[src/rtl/srt4_div_ctrl.sv]
`default_nettype none
// ============================================================================
// Module   : srt4_div_ctrl
// Brief    : Control FSM for a radix-4 SRT single-precision divider.
// Revision : 1.0  initial release
// ============================================================================
module srt4_div_ctrl (
  input  logic        clk,
  input  logic        resetn,
  input  logic        start,
  input  logic [31:0] op_a,
  input  logic [31:0] op_b,
  output logic        ready,
  output logic        dp_load,
  output logic        dp_step,
  output logic [23:0] dp_man_a,
  output logic [23:0] dp_man_b,
  input  logic [25:0] dp_quot,
  output logic        res_sign,
  output logic [7:0]  res_exp,
  output logic [22:0] res_mant,
  output logic        res_valid,
  output logic        invalid,
  output logic        div_by_zero
);

  localparam logic [2:0] C_IDLE  = 3'd0;
  localparam logic [2:0] C_CHECK = 3'd1;
  localparam logic [2:0] C_LOAD  = 3'd2;
  localparam logic [2:0] C_ITER  = 3'd3;
  localparam logic [2:0] C_NORM  = 3'd4;
  localparam logic [2:0] C_DONE  = 3'd5;

  logic [2:0]  state_q, state_d;
  logic [3:0]  cnt_q, cnt_d;
  logic [31:0] a_q, b_q;
  logic        sign_q;
  logic [9:0]  exp_q;
  logic [23:0] man_a_q, man_b_q;
  logic        res_sign_q, inv_q, dbz_q;
  logic [7:0]  res_exp_q;
  logic [22:0] res_mant_q;

  logic [7:0] w_ea, w_eb;
  logic       w_a_zero, w_b_zero, w_a_inf, w_b_inf, w_a_nan, w_b_nan;
  logic       w_sp_nan, w_sp_dbz, w_sp_inf, w_sp_zero, w_special;
  logic [9:0] w_e, w_norm_exp;
  logic       w_ovf, w_unf;
  logic       w_unused;

  assign w_ea     = a_q[30:23];
  assign w_eb     = b_q[30:23];
  assign w_a_zero = (w_ea == 8'd0);
  assign w_b_zero = (w_eb == 8'd0);
  assign w_a_inf  = (w_ea == 8'hFF) && (a_q[22:0] == 23'd0);
  assign w_b_inf  = (w_eb == 8'hFF) && (b_q[22:0] == 23'd0);
  assign w_a_nan  = (w_ea == 8'hFF) && (a_q[22:0] != 23'd0);
  assign w_b_nan  = (w_eb == 8'hFF) && (b_q[22:0] != 23'd0);

  // Special cases in priority order; each later term assumes the earlier ones are false.
  assign w_sp_nan  = w_a_nan | w_b_nan | (w_a_zero & w_b_zero) | (w_a_inf & w_b_inf);
  assign w_sp_dbz  = !w_sp_nan & w_b_zero & !w_a_inf;
  assign w_sp_inf  = !w_sp_nan & w_a_inf;
  assign w_sp_zero = !w_sp_nan & !w_sp_dbz & !w_sp_inf & (w_a_zero | w_b_inf);
  assign w_special = w_sp_nan | w_sp_dbz | w_sp_inf | w_sp_zero;

  assign w_e        = {2'b00, w_ea} - {2'b00, w_eb} + 10'd127;
  assign w_norm_exp = dp_quot[25] ? exp_q : (exp_q - 10'd1);
  assign w_ovf      = ($signed(w_norm_exp) >= $signed(10'sd255));
  assign w_unf      = ($signed(w_norm_exp) <= $signed(10'sd0));
  assign w_unused   = dp_quot[0];

  always_ff @(posedge clk or negedge resetn) begin
    if (!resetn) begin
      state_q <= C_IDLE;
      cnt_q   <= 4'd0;
    end else begin
      state_q <= state_d;
      cnt_q   <= cnt_d;
    end
  end

  always_comb begin
    state_d = state_q;
    cnt_d   = cnt_q;
    case (state_q)
      C_IDLE:  if (start) state_d = C_CHECK;
      C_CHECK: state_d = w_special ? C_DONE : C_LOAD;
      C_LOAD: begin
        state_d = C_ITER;
        cnt_d   = 4'd12;
      end
      C_ITER: begin
        if (cnt_q == 4'd0) state_d = C_NORM;
        else               cnt_d   = cnt_q - 4'd1;
      end
      C_NORM:  state_d = C_DONE;
      C_DONE:  state_d = C_IDLE;
      default: state_d = C_IDLE;
    endcase
  end

  always_comb begin
    ready     = (state_q == C_IDLE);
    dp_load   = (state_q == C_LOAD);
    dp_step   = (state_q == C_ITER);
    res_valid = (state_q == C_DONE);
  end

  // Operand capture, mantissa hand-off and result registers; results change only on entry to DONE.
  always_ff @(posedge clk or negedge resetn) begin
    if (!resetn) begin
      a_q        <= 32'd0;
      b_q        <= 32'd0;
      sign_q     <= 1'b0;
      exp_q      <= 10'd0;
      man_a_q    <= 24'd0;
      man_b_q    <= 24'd0;
      res_sign_q <= 1'b0;
      res_exp_q  <= 8'd0;
      res_mant_q <= 23'd0;
      inv_q      <= 1'b0;
      dbz_q      <= 1'b0;
    end else begin
      case (state_q)
        C_IDLE: begin
          if (start) begin
            a_q <= op_a;
            b_q <= op_b;
          end
        end
        C_CHECK: begin
          sign_q <= a_q[31] ^ b_q[31];
          exp_q  <= w_e;
          if (w_special) begin
            inv_q <= w_sp_nan;
            dbz_q <= w_sp_dbz;
            if (w_sp_nan) begin
              res_sign_q <= 1'b0;
              res_exp_q  <= 8'hFF;
              res_mant_q <= 23'h400000;
            end else begin
              res_sign_q <= a_q[31] ^ b_q[31];
              res_exp_q  <= w_sp_zero ? 8'h00 : 8'hFF;
              res_mant_q <= 23'd0;
            end
          end else begin
            man_a_q <= {1'b1, a_q[22:0]};
            man_b_q <= {1'b1, b_q[22:0]};
          end
        end
        C_NORM: begin
          res_sign_q <= sign_q;
          inv_q      <= 1'b0;
          dbz_q      <= 1'b0;
          if (w_ovf) begin
            res_exp_q  <= 8'hFF;
            res_mant_q <= 23'd0;
          end else if (w_unf) begin
            res_exp_q  <= 8'h00;
            res_mant_q <= 23'd0;
          end else begin
            res_exp_q  <= w_norm_exp[7:0];
            res_mant_q <= dp_quot[25] ? dp_quot[24:2] : dp_quot[23:1];
          end
        end
        default: ;
      endcase
    end
  end

  assign dp_man_a    = man_a_q;
  assign dp_man_b    = man_b_q;
  assign res_sign    = res_sign_q;
  assign res_exp     = res_exp_q;
  assign res_mant    = res_mant_q;
  assign invalid     = inv_q;
  assign div_by_zero = dbz_q;

endmodule
`default_nettype wire

[config.mk]
export PLATFORM = ihp-sg13g2
export DESIGN_NAME = srt4_div_ctrl
export DESIGN_NICKNAME = d
export VERILOG_FILES = /design/src/rtl/srt4_div_ctrl.sv
export SDC_FILE = /design/constraint.sdc
export NUM_CORES = 1
export LEC_CHECK = 0
export ABC_AREA = 1
export BUFFER_PORTS_ARGS = -buffer_cell sg13g2_buf_4
export CAP_MARGIN = 20
export CORE_UTILIZATION = 59
export DETAILED_ROUTE_END_ITERATION = 8
export PLACE_DENSITY = 0.88
export REMOVE_ABC_BUFFERS = 1
export SETUP_SLACK_MARGIN = 0.3
export SLEW_MARGIN = 40
export SYNTH_ARGS = -nofsm -noshare
export SYNTH_HDL_FRONTEND = slang
export SYNTH_SLANG_ARGS = --single-unit
[constraint.sdc]
create_clock -name clk -period 5.2 [get_ports clk]
set_input_delay 0.78 -clock clk [delete_from_list [all_inputs] [get_ports clk]]
set_output_delay 0.78 -clock clk [all_outputs]
set_load 0.05 [all_outputs]
==> results of run 1 <==
-- kinds of logic after synthesis --
group / Yosys count / share of synthesized area
xor+xnor: 19 / 0.0202
simple gates: 305 / 0.187
buf+inv: 126 / 0.0650
compound gates: 188 / 0.132
flops: 163 / 0.584
mux: 9 / 0.0119
-- cell usage after synthesis --
master / instances
inv_2: 1
nor3_1: 15
a21o_1: 23
nand2_1: 97
a221oi_1: 1
nand3_1: 8
o21ai_1: 78
and3_1: 1
a22oi_1: 6
buf_1: 32
nor2b_1: 7
or2_1: 2
dfrbpq_1: 163
buf_4: 2
nor2_2: 6
nand2b_2: 1
buf_8: 1
xnor2_1: 16
nor3_2: 1
mux2_1: 9
nor2_1: 89
xor2_1: 3
nand2b_1: 32
dlygate4sd2_1: 3
nor2b_2: 17
nand2_2: 3
inv_1: 85
buf_16: 2
and2_1: 3
nand4_1: 11
nor4_1: 12
a21oi_1: 80
-- power by group through the flow --
stage | registers (mW) | logic (mW) | clock network (mW)
after floorplan | 3.20 | 0.821 | 0
after global placement | 2.76 | 1.89 | 0
after detailed placement | 2.78 | 1.95 | 0
after CTS | 2.77 | 1.98 | 1.33
after global routing | 2.82 | 2.14 | 1.39
final | 2.77 | 1.96 | 1.32
-- flip-flops by register name, summed over array words and instances (netlist names), 3 cells and up --
signal    cells
a_q          32
b_q          32
cnt_q         4
dp_man_a     24
dp_man_b     23
exp_q        10
res_exp       8
res_mant     23
state_q       3
-- tightest hold or removal path, cell delays in order (launching register included) --
cell and delay, ps:
dfrbpq_1 170, nand2_1 40, o21ai_1 40
-- layout make-up --
| class | instances | area (um^2) |
|---|---|---|
| clock inverter | 3 | 16.3 |
| clock buffer | 49 | 1500 |
| multi-input combinational | 521 | 4810 |
| sequential | 163 | 7990 |
| fill | 827 | 4460 |
| timing repair buffer | 252 | 3110 |
| inverter | 86 | 470 |
-- worst min-delay path by stage --
stage	start	endpoint	slack [ps]
final	dp_man_a[20]	dp_man_a[20]	290
after global routing	dp_man_b[10]	dp_man_b[10]	310
after CTS	dp_man_a[11]	dp_man_a[11]	300
after detailed placement	dp_man_b[20]	dp_man_b[20]	290
after global placement	dp_man_a[10]	dp_man_a[10]	280
after floorplan	cnt_q[3]	cnt_q[3]	270
-- placed cells by master, fill, tap and decap left out, types with 9 or more instances in the layout --
| cell type | n |
|---|---|
| mux2_1 | 9 |
| nor3_1 | 15 |
| nand2b_1 | 32 |
| a21oi_1 | 80 |
| nand2_1 | 97 |
| buf_1 | 75 |
| xnor2_1 | 16 |
| nor4_1 | 12 |
| dfrbpq_1 | 163 |
| o21ai_1 | 78 |
| nor2_1 | 89 |
| inv_1 | 88 |
| a21o_1 | 23 |
| buf_8 | 33 |
| buf_16 | 16 |
| nand4_1 | 11 |
| nor2b_2 | 17 |
| buf_4 | 177 |
-- metrics by stage --
stage | worst slack (ps) | total power, mW | util | cells | instance area, um^2
floorplan | 2270 | 4.02 | - | 770 | 13300
CTS | 2730 | 6.08 | 0.800 | 1074 | 17900
global placement | 2500 | 4.65 | 0.732 | 1022 | 16400
global route | 2530 | 6.35 | 0.800 | 1074 | 17900
finish | 2720 | 6.06 | 0.800 | 1074 | 17900
detailed placement | 2390 | 4.73 | 0.732 | 1022 | 16400
-- metal layers --
layer,part of all wire,track usage,vias up,wire (um)
Metal1,-,-,3308,-
Metal2,0.53,0.271,2827,14800
Metal3,0.45,0.167,108,12400
Metal4,0.020,0.000378,0,541
Metal5,0,0,-,0
==> flow_metrics.env, run 1 <==
export IMPL_start_kind="input port"
export IMPL_clockPowerShare=0.218
export IMPL_initial_utilization=0.612
export IMPL_required_ps=5450
export IMPL_dp_hpwl_um=21100
export IMPL_via_per_inst=5.81
export IMPL_cts_repair_resize_count=0
export IMPL_yosysWarningCount=1
export IMPL_hold_viol=0
export IMPL_cts_buffer_depth=3
export IMPL_relSlewSlack=0.883
export IMPL_path_depth=16
export IMPL_hold_class="flip-flop to flip-flop"
export IMPL_r2r_start="b_q[7]"
export IMPL_vdd_ir_drop_max_v=0.00695
export IMPL_gp_congestion=0.552
export IMPL_crit_arrival_ps=2730
export IMPL_rsz0062_at_grt="no"
export IMPL_ys_ff_latch=163
export IMPL_wl_per_cell_um=25.8
export IMPL_p_int_mw=4.18
export IMPL_yosysTopAreaCell="dfrbpq_1"
export IMPL_drc=0
export IMPL_grt_pass1_wl_um=43700
export IMPL_drive_gt1_frac=0.237
export IMPL_cpLargestDelayFamily="simple AND/OR/NAND/NOR gates"
export IMPL_timing_fmax_mhz=403
export IMPL_grt_pass1_vias=6346
export IMPL_cts_max_level=5
export IMPL_violations="fanout limit"
export IMPL_fin_nets=1166
export IMPL_cts_tree="built"
export IMPL_num_tap_cells=0
export IMPL_synth_area_per_cell_um2=16.9
export IMPL_io_buffers=177
export IMPL_path_cells="buf_4, nor2_2, nand3_1, nor3_2, nand2_2, nor2_2, nand2_2, nor2_2, xnor2_1, nand2_2, nor2_2, and2_1, buf_1, buf_1, nor2b_2, a21o_1"
export IMPL_hold_slack_ps=294
export IMPL_outcome="finished with violations"
export IMPL_synth_cells=810
export IMPL_setup_viol=0
export IMPL_vias=6243
export IMPL_r2r_setup_slack_ps=3000
export IMPL_critPathSlowestCell="and2_1"
export IMPL_worst_path_buf_inv=3
export IMPL_crit_top_cell="nor2_2"
export IMPL_tightest_slew_ps=292
export IMPL_r2r_end="res_mant[0]"
export IMPL_ys_seq_area_frac=0.584
export IMPL_cts_root_buffer="buf_8"
export IMPL_crit_fanout=8
export IMPL_grt_ovfl_total=0
export IMPL_synth_area_top_cells="dfrbpq_1, a21oi_1, o21ai_1"
export IMPL_powerDensity_nw_per_um2=339
export IMPL_grt_max_degree=17
export IMPL_drt_total_wl_um=27700
export IMPL_leakagePower_nw=445
export IMPL_first_iter_violations=336
export IMPL_whs_path_depth=2
export IMPL_combPwrFrac=0.324
export IMPL_post_route_min_period_ps=2480
export IMPL_grt_use_total=0.107
export IMPL_num_rows=39
export IMPL_syn_area_um2=13700
export IMPL_die_area_um2=35100
export IMPL_max_cap_violations=0
export IMPL_setup_tns_ps=0
export IMPL_cp_slowest_stage_delay_ps=190
export IMPL_dr_pass1_iters=4
export IMPL_area_growth_synth_to_final_pct=30.8
export IMPL_clk_pin_slew_ps=20
export IMPL_p_seq_frac=0.458
export IMPL_die_w_um=187
export IMPL_crit_start="dp_quot[25]"
export IMPL_drv_fanout=1
export IMPL_crit_path_end="res_mant[7]"
export IMPL_cts_hold_buf=0
export IMPL_slew_violations=0
export IMPL_cts_buffers=49
export IMPL_switching_share=0.311
export IMPL_clock_latency_ps=370
export IMPL_ant_nets=0
export IMPL_die_height_um=187
export IMPL_power_switching_mw=1.88
export IMPL_rr_worst_depth=14
export IMPL_core_area_um2=22400
export IMPL_synth_cell_types=32
export IMPL_path_class="input port to flip-flop"
export IMPL_grt_antenna_before_repair=0
export IMPL_diodes=0
export IMPL_io_pins=179
export IMPL_cts_setup_buffers=0
export IMPL_fin_skew_ps=7.49
export IMPL_worstSetupEndpointType="flip-flop"
export IMPL_yosysTopAreaCellShare=0.584
export IMPL_finalCritPeriodShare=0.478
export IMPL_cts_sinks=163
Note: power is estimated with default switching activity, not from simulation.
==> run 2, diff against run 1 <==
--- a/config.mk
+++ b/config.mk
@@ -5,12 +5,12 @@
 export SDC_FILE = /design/constraint.sdc
 export NUM_CORES = 1
 export LEC_CHECK = 0
-export ABC_AREA = 1
+export ABC_AREA = 0
 export BUFFER_PORTS_ARGS = -buffer_cell sg13g2_buf_4
 export CAP_MARGIN = 20
-export CORE_UTILIZATION = 59
+export CORE_UTILIZATION = 55
 export DETAILED_ROUTE_END_ITERATION = 8
-export PLACE_DENSITY = 0.88
+export PLACE_DENSITY = 0.83
 export REMOVE_ABC_BUFFERS = 1
 export SETUP_SLACK_MARGIN = 0.3
 export SLEW_MARGIN = 40
==> constraint.sdc (replaced) <==
create_clock -name clk -period 2.5 [get_ports clk]
set_input_delay 0.375 -clock clk [delete_from_list [all_inputs] [get_ports clk]]
set_output_delay 0.375 -clock clk [all_outputs]
set_load 0.05 [all_outputs]
==> run 2 against run 1 <==
Against the previous run: the run still ends with fanout limit unresolved; clock power rose by 110%; via count fell by 15%; combinational power rose by 110%; critical path type is now flip-flop to flip-flop; largest power group unchanged; clock skew fell by 2.4 ps.
==> flow_metrics.env, run 2 <==
export IMPL_outcome="finished with violations"
export IMPL_clk_pin_slew_ps=30
export IMPL_cts_hold_buf=0
export IMPL_vias=5332
export IMPL_setup_tns_ps=0
export IMPL_violations="fanout limit"
export IMPL_drv_fanout=1
export IMPL_dr_pass1_iters=4
export IMPL_clock_latency_ps=370
export IMPL_drt_total_wl_um=26100
export IMPL_synth_ff_type="dfrbpq_1"
export IMPL_powerDensity_nw_per_um2=732
export IMPL_clockPowerShare=0.213
export IMPL_max_cap_violations=0
export IMPL_first_iter_violations=241
export IMPL_ant_nets=0
export IMPL_num_tap_cells=0
export IMPL_worstSetupEndpointType="flip-flop"
export IMPL_die_area_um2=36700
export IMPL_relSlewSlack=0.870
export IMPL_io_buffers=177
export IMPL_path_class="flip-flop to flip-flop"
export IMPL_regArea_um2=7990
export IMPL_cts_buffers=49
export IMPL_hold_viol=0
export IMPL_cts_max_level=5
export IMPL_cts_tree="built"
export IMPL_timing_fmax_mhz=555
export IMPL_grt_use_total=0.0947
export IMPL_slew_violations=0
export IMPL_gp_congestion=0.556
export IMPL_nFillCells=953
export IMPL_p_int_mw=9.18
export IMPL_grt_antenna_before_repair=0
export IMPL_dp_hpwl_um=20400
export IMPL_wl_per_cell_um=30.0
export IMPL_synth_area_top_cells="dfrbpq_1, mux2_1, a22oi_1"
export IMPL_final_cell_mix="buf_4, dfrbpq_1, mux2_1, buf_1, inv_1"
export IMPL_cts_setup_buffers=0
export IMPL_rsz0062_at_grt="no"
export IMPL_io_pins=179
export IMPL_synth_cell_types=33
export IMPL_hold_class="input port to flip-flop"
export IMPL_p_total_mw=12.9
export IMPL_drive_gt1_frac=0.272
export IMPL_crit_fanout=8
export IMPL_core_area_um2=24200
export IMPL_diodes=0
export IMPL_use_metal3=0.155
export IMPL_area_growth_synth_to_final_pct=30.5
export IMPL_grt_pass1_wl_um=40100
export IMPL_yosysTopAreaCellShare=0.591
export IMPL_yosysTopAreaCell="dfrbpq_1"
export IMPL_switching_share=0.288
export IMPL_cts_sinks=163
export IMPL_place_ws_ps=733
export IMPL_ys_ff_latch=163
export IMPL_initial_utilization=0.559
export IMPL_post_route_min_period_ps=1800
export IMPL_die_w_um=192
export IMPL_ys_seq_area_frac=0.591
export IMPL_via_per_inst=6.14
export IMPL_die_height_um=192
export IMPL_tightest_slew_ps=327
export IMPL_worst_slack_ps=700
export IMPL_crit_arrival_ps=2040
export IMPL_gr_usage_metal4=0.00134
export IMPL_start_kind="flip-flop"
export IMPL_postLayoutCellArea_um2=17600
export IMPL_yosysWarningCount=1
export IMPL_layout_commonest_cell="buf_4"
export IMPL_grt_max_degree=17
export IMPL_setup_viol=0
export IMPL_synth_cells=619
export IMPL_syn_area_um2=13500
export IMPL_vdd_ir_drop_max_v=0.00932
export IMPL_multiInputGateArea_um2=4850
export IMPL_p_seq_frac=0.467
export IMPL_grt_ovfl_total=0
export IMPL_finalCritPeriodShare=0.720
export IMPL_num_rows=41
export IMPL_fin_skew_ps=5.06
export IMPL_dpl_cell_area_um2=16100
export IMPL_required_ps=2740
export IMPL_cts_buffer_depth=3
export IMPL_combPwrFrac=0.321
export IMPL_cts_repair_resize_count=0
export IMPL_cts_root_buffer="buf_8"
export IMPL_yosysMostFrequentCell="dfrbpq_1"
export IMPL_synth_common_cells="dfrbpq_1, mux2_1, inv_1"
export IMPL_power_switching_mw=3.71
export IMPL_drc=0
export IMPL_grt_pass1_vias=5860
export IMPL_synth_area_per_cell_um2=21.8
export IMPL_fin_nets=960
export IMPL_busiest_layer="Metal2"
export IMPL_fin_util=0.729
export IMPL_leakagePower_nw=585
export IMPL_use_metal2=0.230
## run 2: cell types whose count changed after synthesis, sizes merged, moves of 12 or more
cell,change
nor2,-71
inv,-40
o21ai,-61
nand2,-81
a21oi,-62
a21o,-15
a22oi,+30
nand2b,-16
nor2b,-12
mux2,+128
## run 2: worst max-delay path: stages (launching register included)
cell	delay [ps]
dfrbpq_1	270
nand4_1	190
nor3_2	180
or2_1	130
nand2b_1	220
buf_1	220
buf_1	240
mux2_1	210
## run 2: kinds of logic (layout without fill, tap and decap cells)
family / count (synthesis) / after routing / share of synthesized area
xor+xnor: 20 / 20 / 0.0215
buf+inv: 86 / 335 / 0.0493
flops: 163 / 163 / 0.591
mux: 137 / 137 / 0.184
compound gates: 80 / 80 / 0.0618
simple gates: 133 / 133 / 0.0919
## run 2: stage by stage
stage / hold WS [ps] / std cells
global route: 173 / 868
global placement: 275 / 816
detailed placement: 279 / 816
finish: 199 / 868
CTS: 179 / 868
floorplan: 263 / 579
## run 2: layout make-up
cell class | count | share of cell area
Timing Repair Buffer | 237 | 0.171
Sequential cell | 163 | 0.453
Clock inverter | 3 | 0.000927
Clock buffer | 49 | 0.0854
Inverter | 46 | 0.0142
Multi-Input combinational cell | 370 | 0.275
## run 2: worst paths after layout
kind / start / endpoint / slack (ps) / depth (start not counted)
setup / recovery: b_q[28] / dp_man_a[4] / 700 / 7
hold / removal: start / state_q[0] / 200 / 3
setup reg to reg: b_q[28] / dp_man_a[4] / 700 / 7
hold reg to reg: sign_q / res_sign / 280 / 2
max in group asynchronous: resetn / dp_man_b[8] / 1500 / 4
min in group asynchronous: resetn / b_q[10] / 240 / 1
## run 2: power groups by stage
stage,Combinational (mW),Sequential (mW),Clock [mW]
finish,4.13,6.01,2.74
global route,4.41,6.14,2.87
CTS,4.16,6.03,2.76
detailed placement,4.15,6.03,0
global placement,4.04,5.98,0
floorplan,2.00,6.80,0
## run 2: routing by layer
metal,routed length [um],share of wire
Metal2,13400,0.51
Metal3,12100,0.47
Metal4,574,0.022
Metal5,0,0
==> run 3, diff against run 2 <==
--- a/config.mk
+++ b/config.mk
@@ -5,12 +5,12 @@
 export SDC_FILE = /design/constraint.sdc
 export NUM_CORES = 1
 export LEC_CHECK = 0
-export ABC_AREA = 0
+export ABC_AREA = 1
 export BUFFER_PORTS_ARGS = -buffer_cell sg13g2_buf_4
 export CAP_MARGIN = 20
-export CORE_UTILIZATION = 55
+export CORE_UTILIZATION = 49
 export DETAILED_ROUTE_END_ITERATION = 8
-export PLACE_DENSITY = 0.83
+export PLACE_DENSITY = 0.78
 export REMOVE_ABC_BUFFERS = 1
 export SETUP_SLACK_MARGIN = 0.3
 export SLEW_MARGIN = 40
==> constraint.sdc (replaced) <==
create_clock -name clk -period 1.5 [get_ports clk]
set_input_delay 0.225 -clock clk [delete_from_list [all_inputs] [get_ports clk]]
set_output_delay 0.225 -clock clk [all_outputs]
set_load 0.05 [all_outputs]
==> run 3 against run 2 <==
Against the previous run: the run ends with fanout limit, setup timing unresolved; register-to-register slack lost 880 ps; setup slack got worse by 880 ps; global-route usage is 0.062 points higher; flip-flop and latch count is the same; clock skew up 2.7 ps; combinational power is 130% higher; hold slack lost 160 ps; non-clock buffer count increased by 188; clock power grew 67%; largest power group unchanged; maximum frequency increased by 7.2%; count of clock-buffer cells in the layout stayed put.
==> flow_metrics.env, run 3 (synthesized netlist as in run 1, its figures left out) <==
export IMPL_outcome="finished with violations"
export IMPL_violations="fanout limit, setup timing"
export IMPL_combPwrFrac=0.401
export IMPL_ant_nets=0
export IMPL_cts_max_level=5
export IMPL_drc=0
export IMPL_die_w_um=202
export IMPL_area_growth_synth_to_final_pct=51.1
export IMPL_cts_root_buffer="buf_8"
export IMPL_cts_sinks=163
export IMPL_slew_violations=0
export IMPL_final_cell_mix="buf_1, buf_4, dfrbpq_1, inv_1, o21ai_1"
export IMPL_vias=6973
export IMPL_crit_fanout=7
export IMPL_dp_cells=1143
export IMPL_start_kind="flip-flop"
export IMPL_grt_max_degree=17
export IMPL_nFillCells=1028
export IMPL_hold_viol=0
export IMPL_p_seq_frac=0.407
export IMPL_drv_fanout=1
export IMPL_required_ps=1750
export IMPL_setup_viol=83
export IMPL_die_area_um2=40900
export IMPL_worstSetupEndpointType="flip-flop"
export IMPL_drive_gt1_frac=0.346
export IMPL_post_route_min_period_ps=1680
export IMPL_dp_hpwl_um=21900
export IMPL_grt_pass1_vias=6985
export IMPL_gp_congestion=0.563
export IMPL_relSlewSlack=0.909
export IMPL_grt_antenna_before_repair=0
export IMPL_r2r_setup_slack_ps=-180
export IMPL_via_per_inst=5.59
export IMPL_leakagePower_nw=620
export IMPL_drt_total_wl_um=31000
export IMPL_die_height_um=202
export IMPL_num_tap_cells=0
export IMPL_cts_buffers=49
export IMPL_vdd_ir_drop_max_v=0.00968
export IMPL_crit_start="b_q[7]"
export IMPL_grt_ovfl_total=0
export IMPL_wl_per_cell_um=24.9
export IMPL_dr_pass1_iters=4
export IMPL_clk_pin_slew_ps=30
export IMPL_fin_skew_ps=7.76
export IMPL_rr_worst_depth=12
export IMPL_hold_class="input port to flip-flop"
export IMPL_diodes=0
export IMPL_power_switching_mw=7.37
export IMPL_tightest_slew_ps=229
export IMPL_clockPowerShare=0.192
export IMPL_worst_slack_ps=-179
export IMPL_initial_utilization=0.505
export IMPL_hold_slack_ps=34.1
export IMPL_io_buffers=177
export IMPL_rsz0062_at_grt="yes"
export IMPL_first_iter_violations=325
export IMPL_crit_arrival_ps=1930
export IMPL_num_rows=43
export IMPL_fin_nets=1339
export IMPL_layout_commonest_cell="buf_1"
export IMPL_path_class="flip-flop to flip-flop"
export IMPL_layout_cells_non_filler=1247
export IMPL_p_total_mw=23.8
export IMPL_grt_pass1_wl_um=45600
export IMPL_p_int_mw=16.4
export IMPL_max_cap_violations=0
export IMPL_io_pins=179
export IMPL_cts_tree="built"
export IMPL_crit_path_end="res_exp[1]"
export IMPL_powerDensity_nw_per_um2=1150
export IMPL_grt_use_total=0.0954
export IMPL_hp_start="op_a[21]"
export IMPL_timing_fmax_mhz=596
export IMPL_place_ws_ps=-260
export IMPL_setup_tns_ps=-10300
export IMPL_r2r_end="res_exp[1]"
export IMPL_r2r_start="b_q[7]"
export IMPL_cts_buffer_depth=3
export IMPL_switching_share=0.310
export IMPL_clock_latency_ps=370
export IMPL_core_area_um2=27100
export IMPL_finalCritPeriodShare=1.12
## run 3: power by group through the flow
stage               clock, mW  sequential (mW)  combinational [mW]
floorplan                   0             10.9                2.80
global placement            0             9.55                7.45
detailed placement          0             9.58                7.64
CTS                      4.59             9.62                8.31
global route             4.80             9.85                10.2
finish                   4.57             9.68                9.55
## run 3: metrics by stage
stage | utilization | instance area [um^2]
after floorplan | - | 13300
after global routing | 0.764 | 20700
after global placement | 0.645 | 17500
after CTS | 0.727 | 19700
final | 0.764 | 20700
after detailed placement | 0.645 | 17500
## run 3: critical path, stage by stage, from the launching register on
cell      delay [ps]
dfrbpq_2         180
nor4_2           200
nand4_1          250
nor3_2           160
buf_2            120
a21oi_2           60
buf_1             80
buf_1             60
o21ai_1          140
nand2_2           90
nor2_2            80
buf_8            100
a21oi_2           50
## run 3: worst min-delay path by stage
stage,endpoint,slack [ps],cells after the start
2_1_floorplan,cnt_q[3],270,2
3_3_place_gp,dp_man_a[1],280,2
3_5_place_dp,dp_man_a[22],280,2
4_1_cts,a_q[1],4,3
5_1_grt,a_q[17],7,3
6_report,a_q[21],30,3
## run 3: cell type report
cell class	count	area, um^2	area share
Multi-Input combinational cell	521	5230	0.253
Sequential cell	163	8000	0.387
Timing Repair Buffer	425	5430	0.263
Inverter	86	495	0.0240
Clock buffer	49	1500	0.0728
Clock inverter	3	16.3	0.000790
## run 3: metal layers
metal	global-route usage	share of wire	wire length, um	vias to the layer above
Metal5	0	0	0	-
Metal4	0.00119	0.036	1110	0
Metal3	0.151	0.43	13400	153
Metal2	0.239	0.53	16400	3150
Metal1	-	-	-	3670
## run 3: what timing repair did
item                                    CTS  global route
pin swaps                                35            36
endpoints found under the hold margin     0             1
endpoints found under the setup margin  132           151
gates resized for setup                  90           111
gates cloned                              0             0
setup buffers                            33            18
hold buffers                              0             1
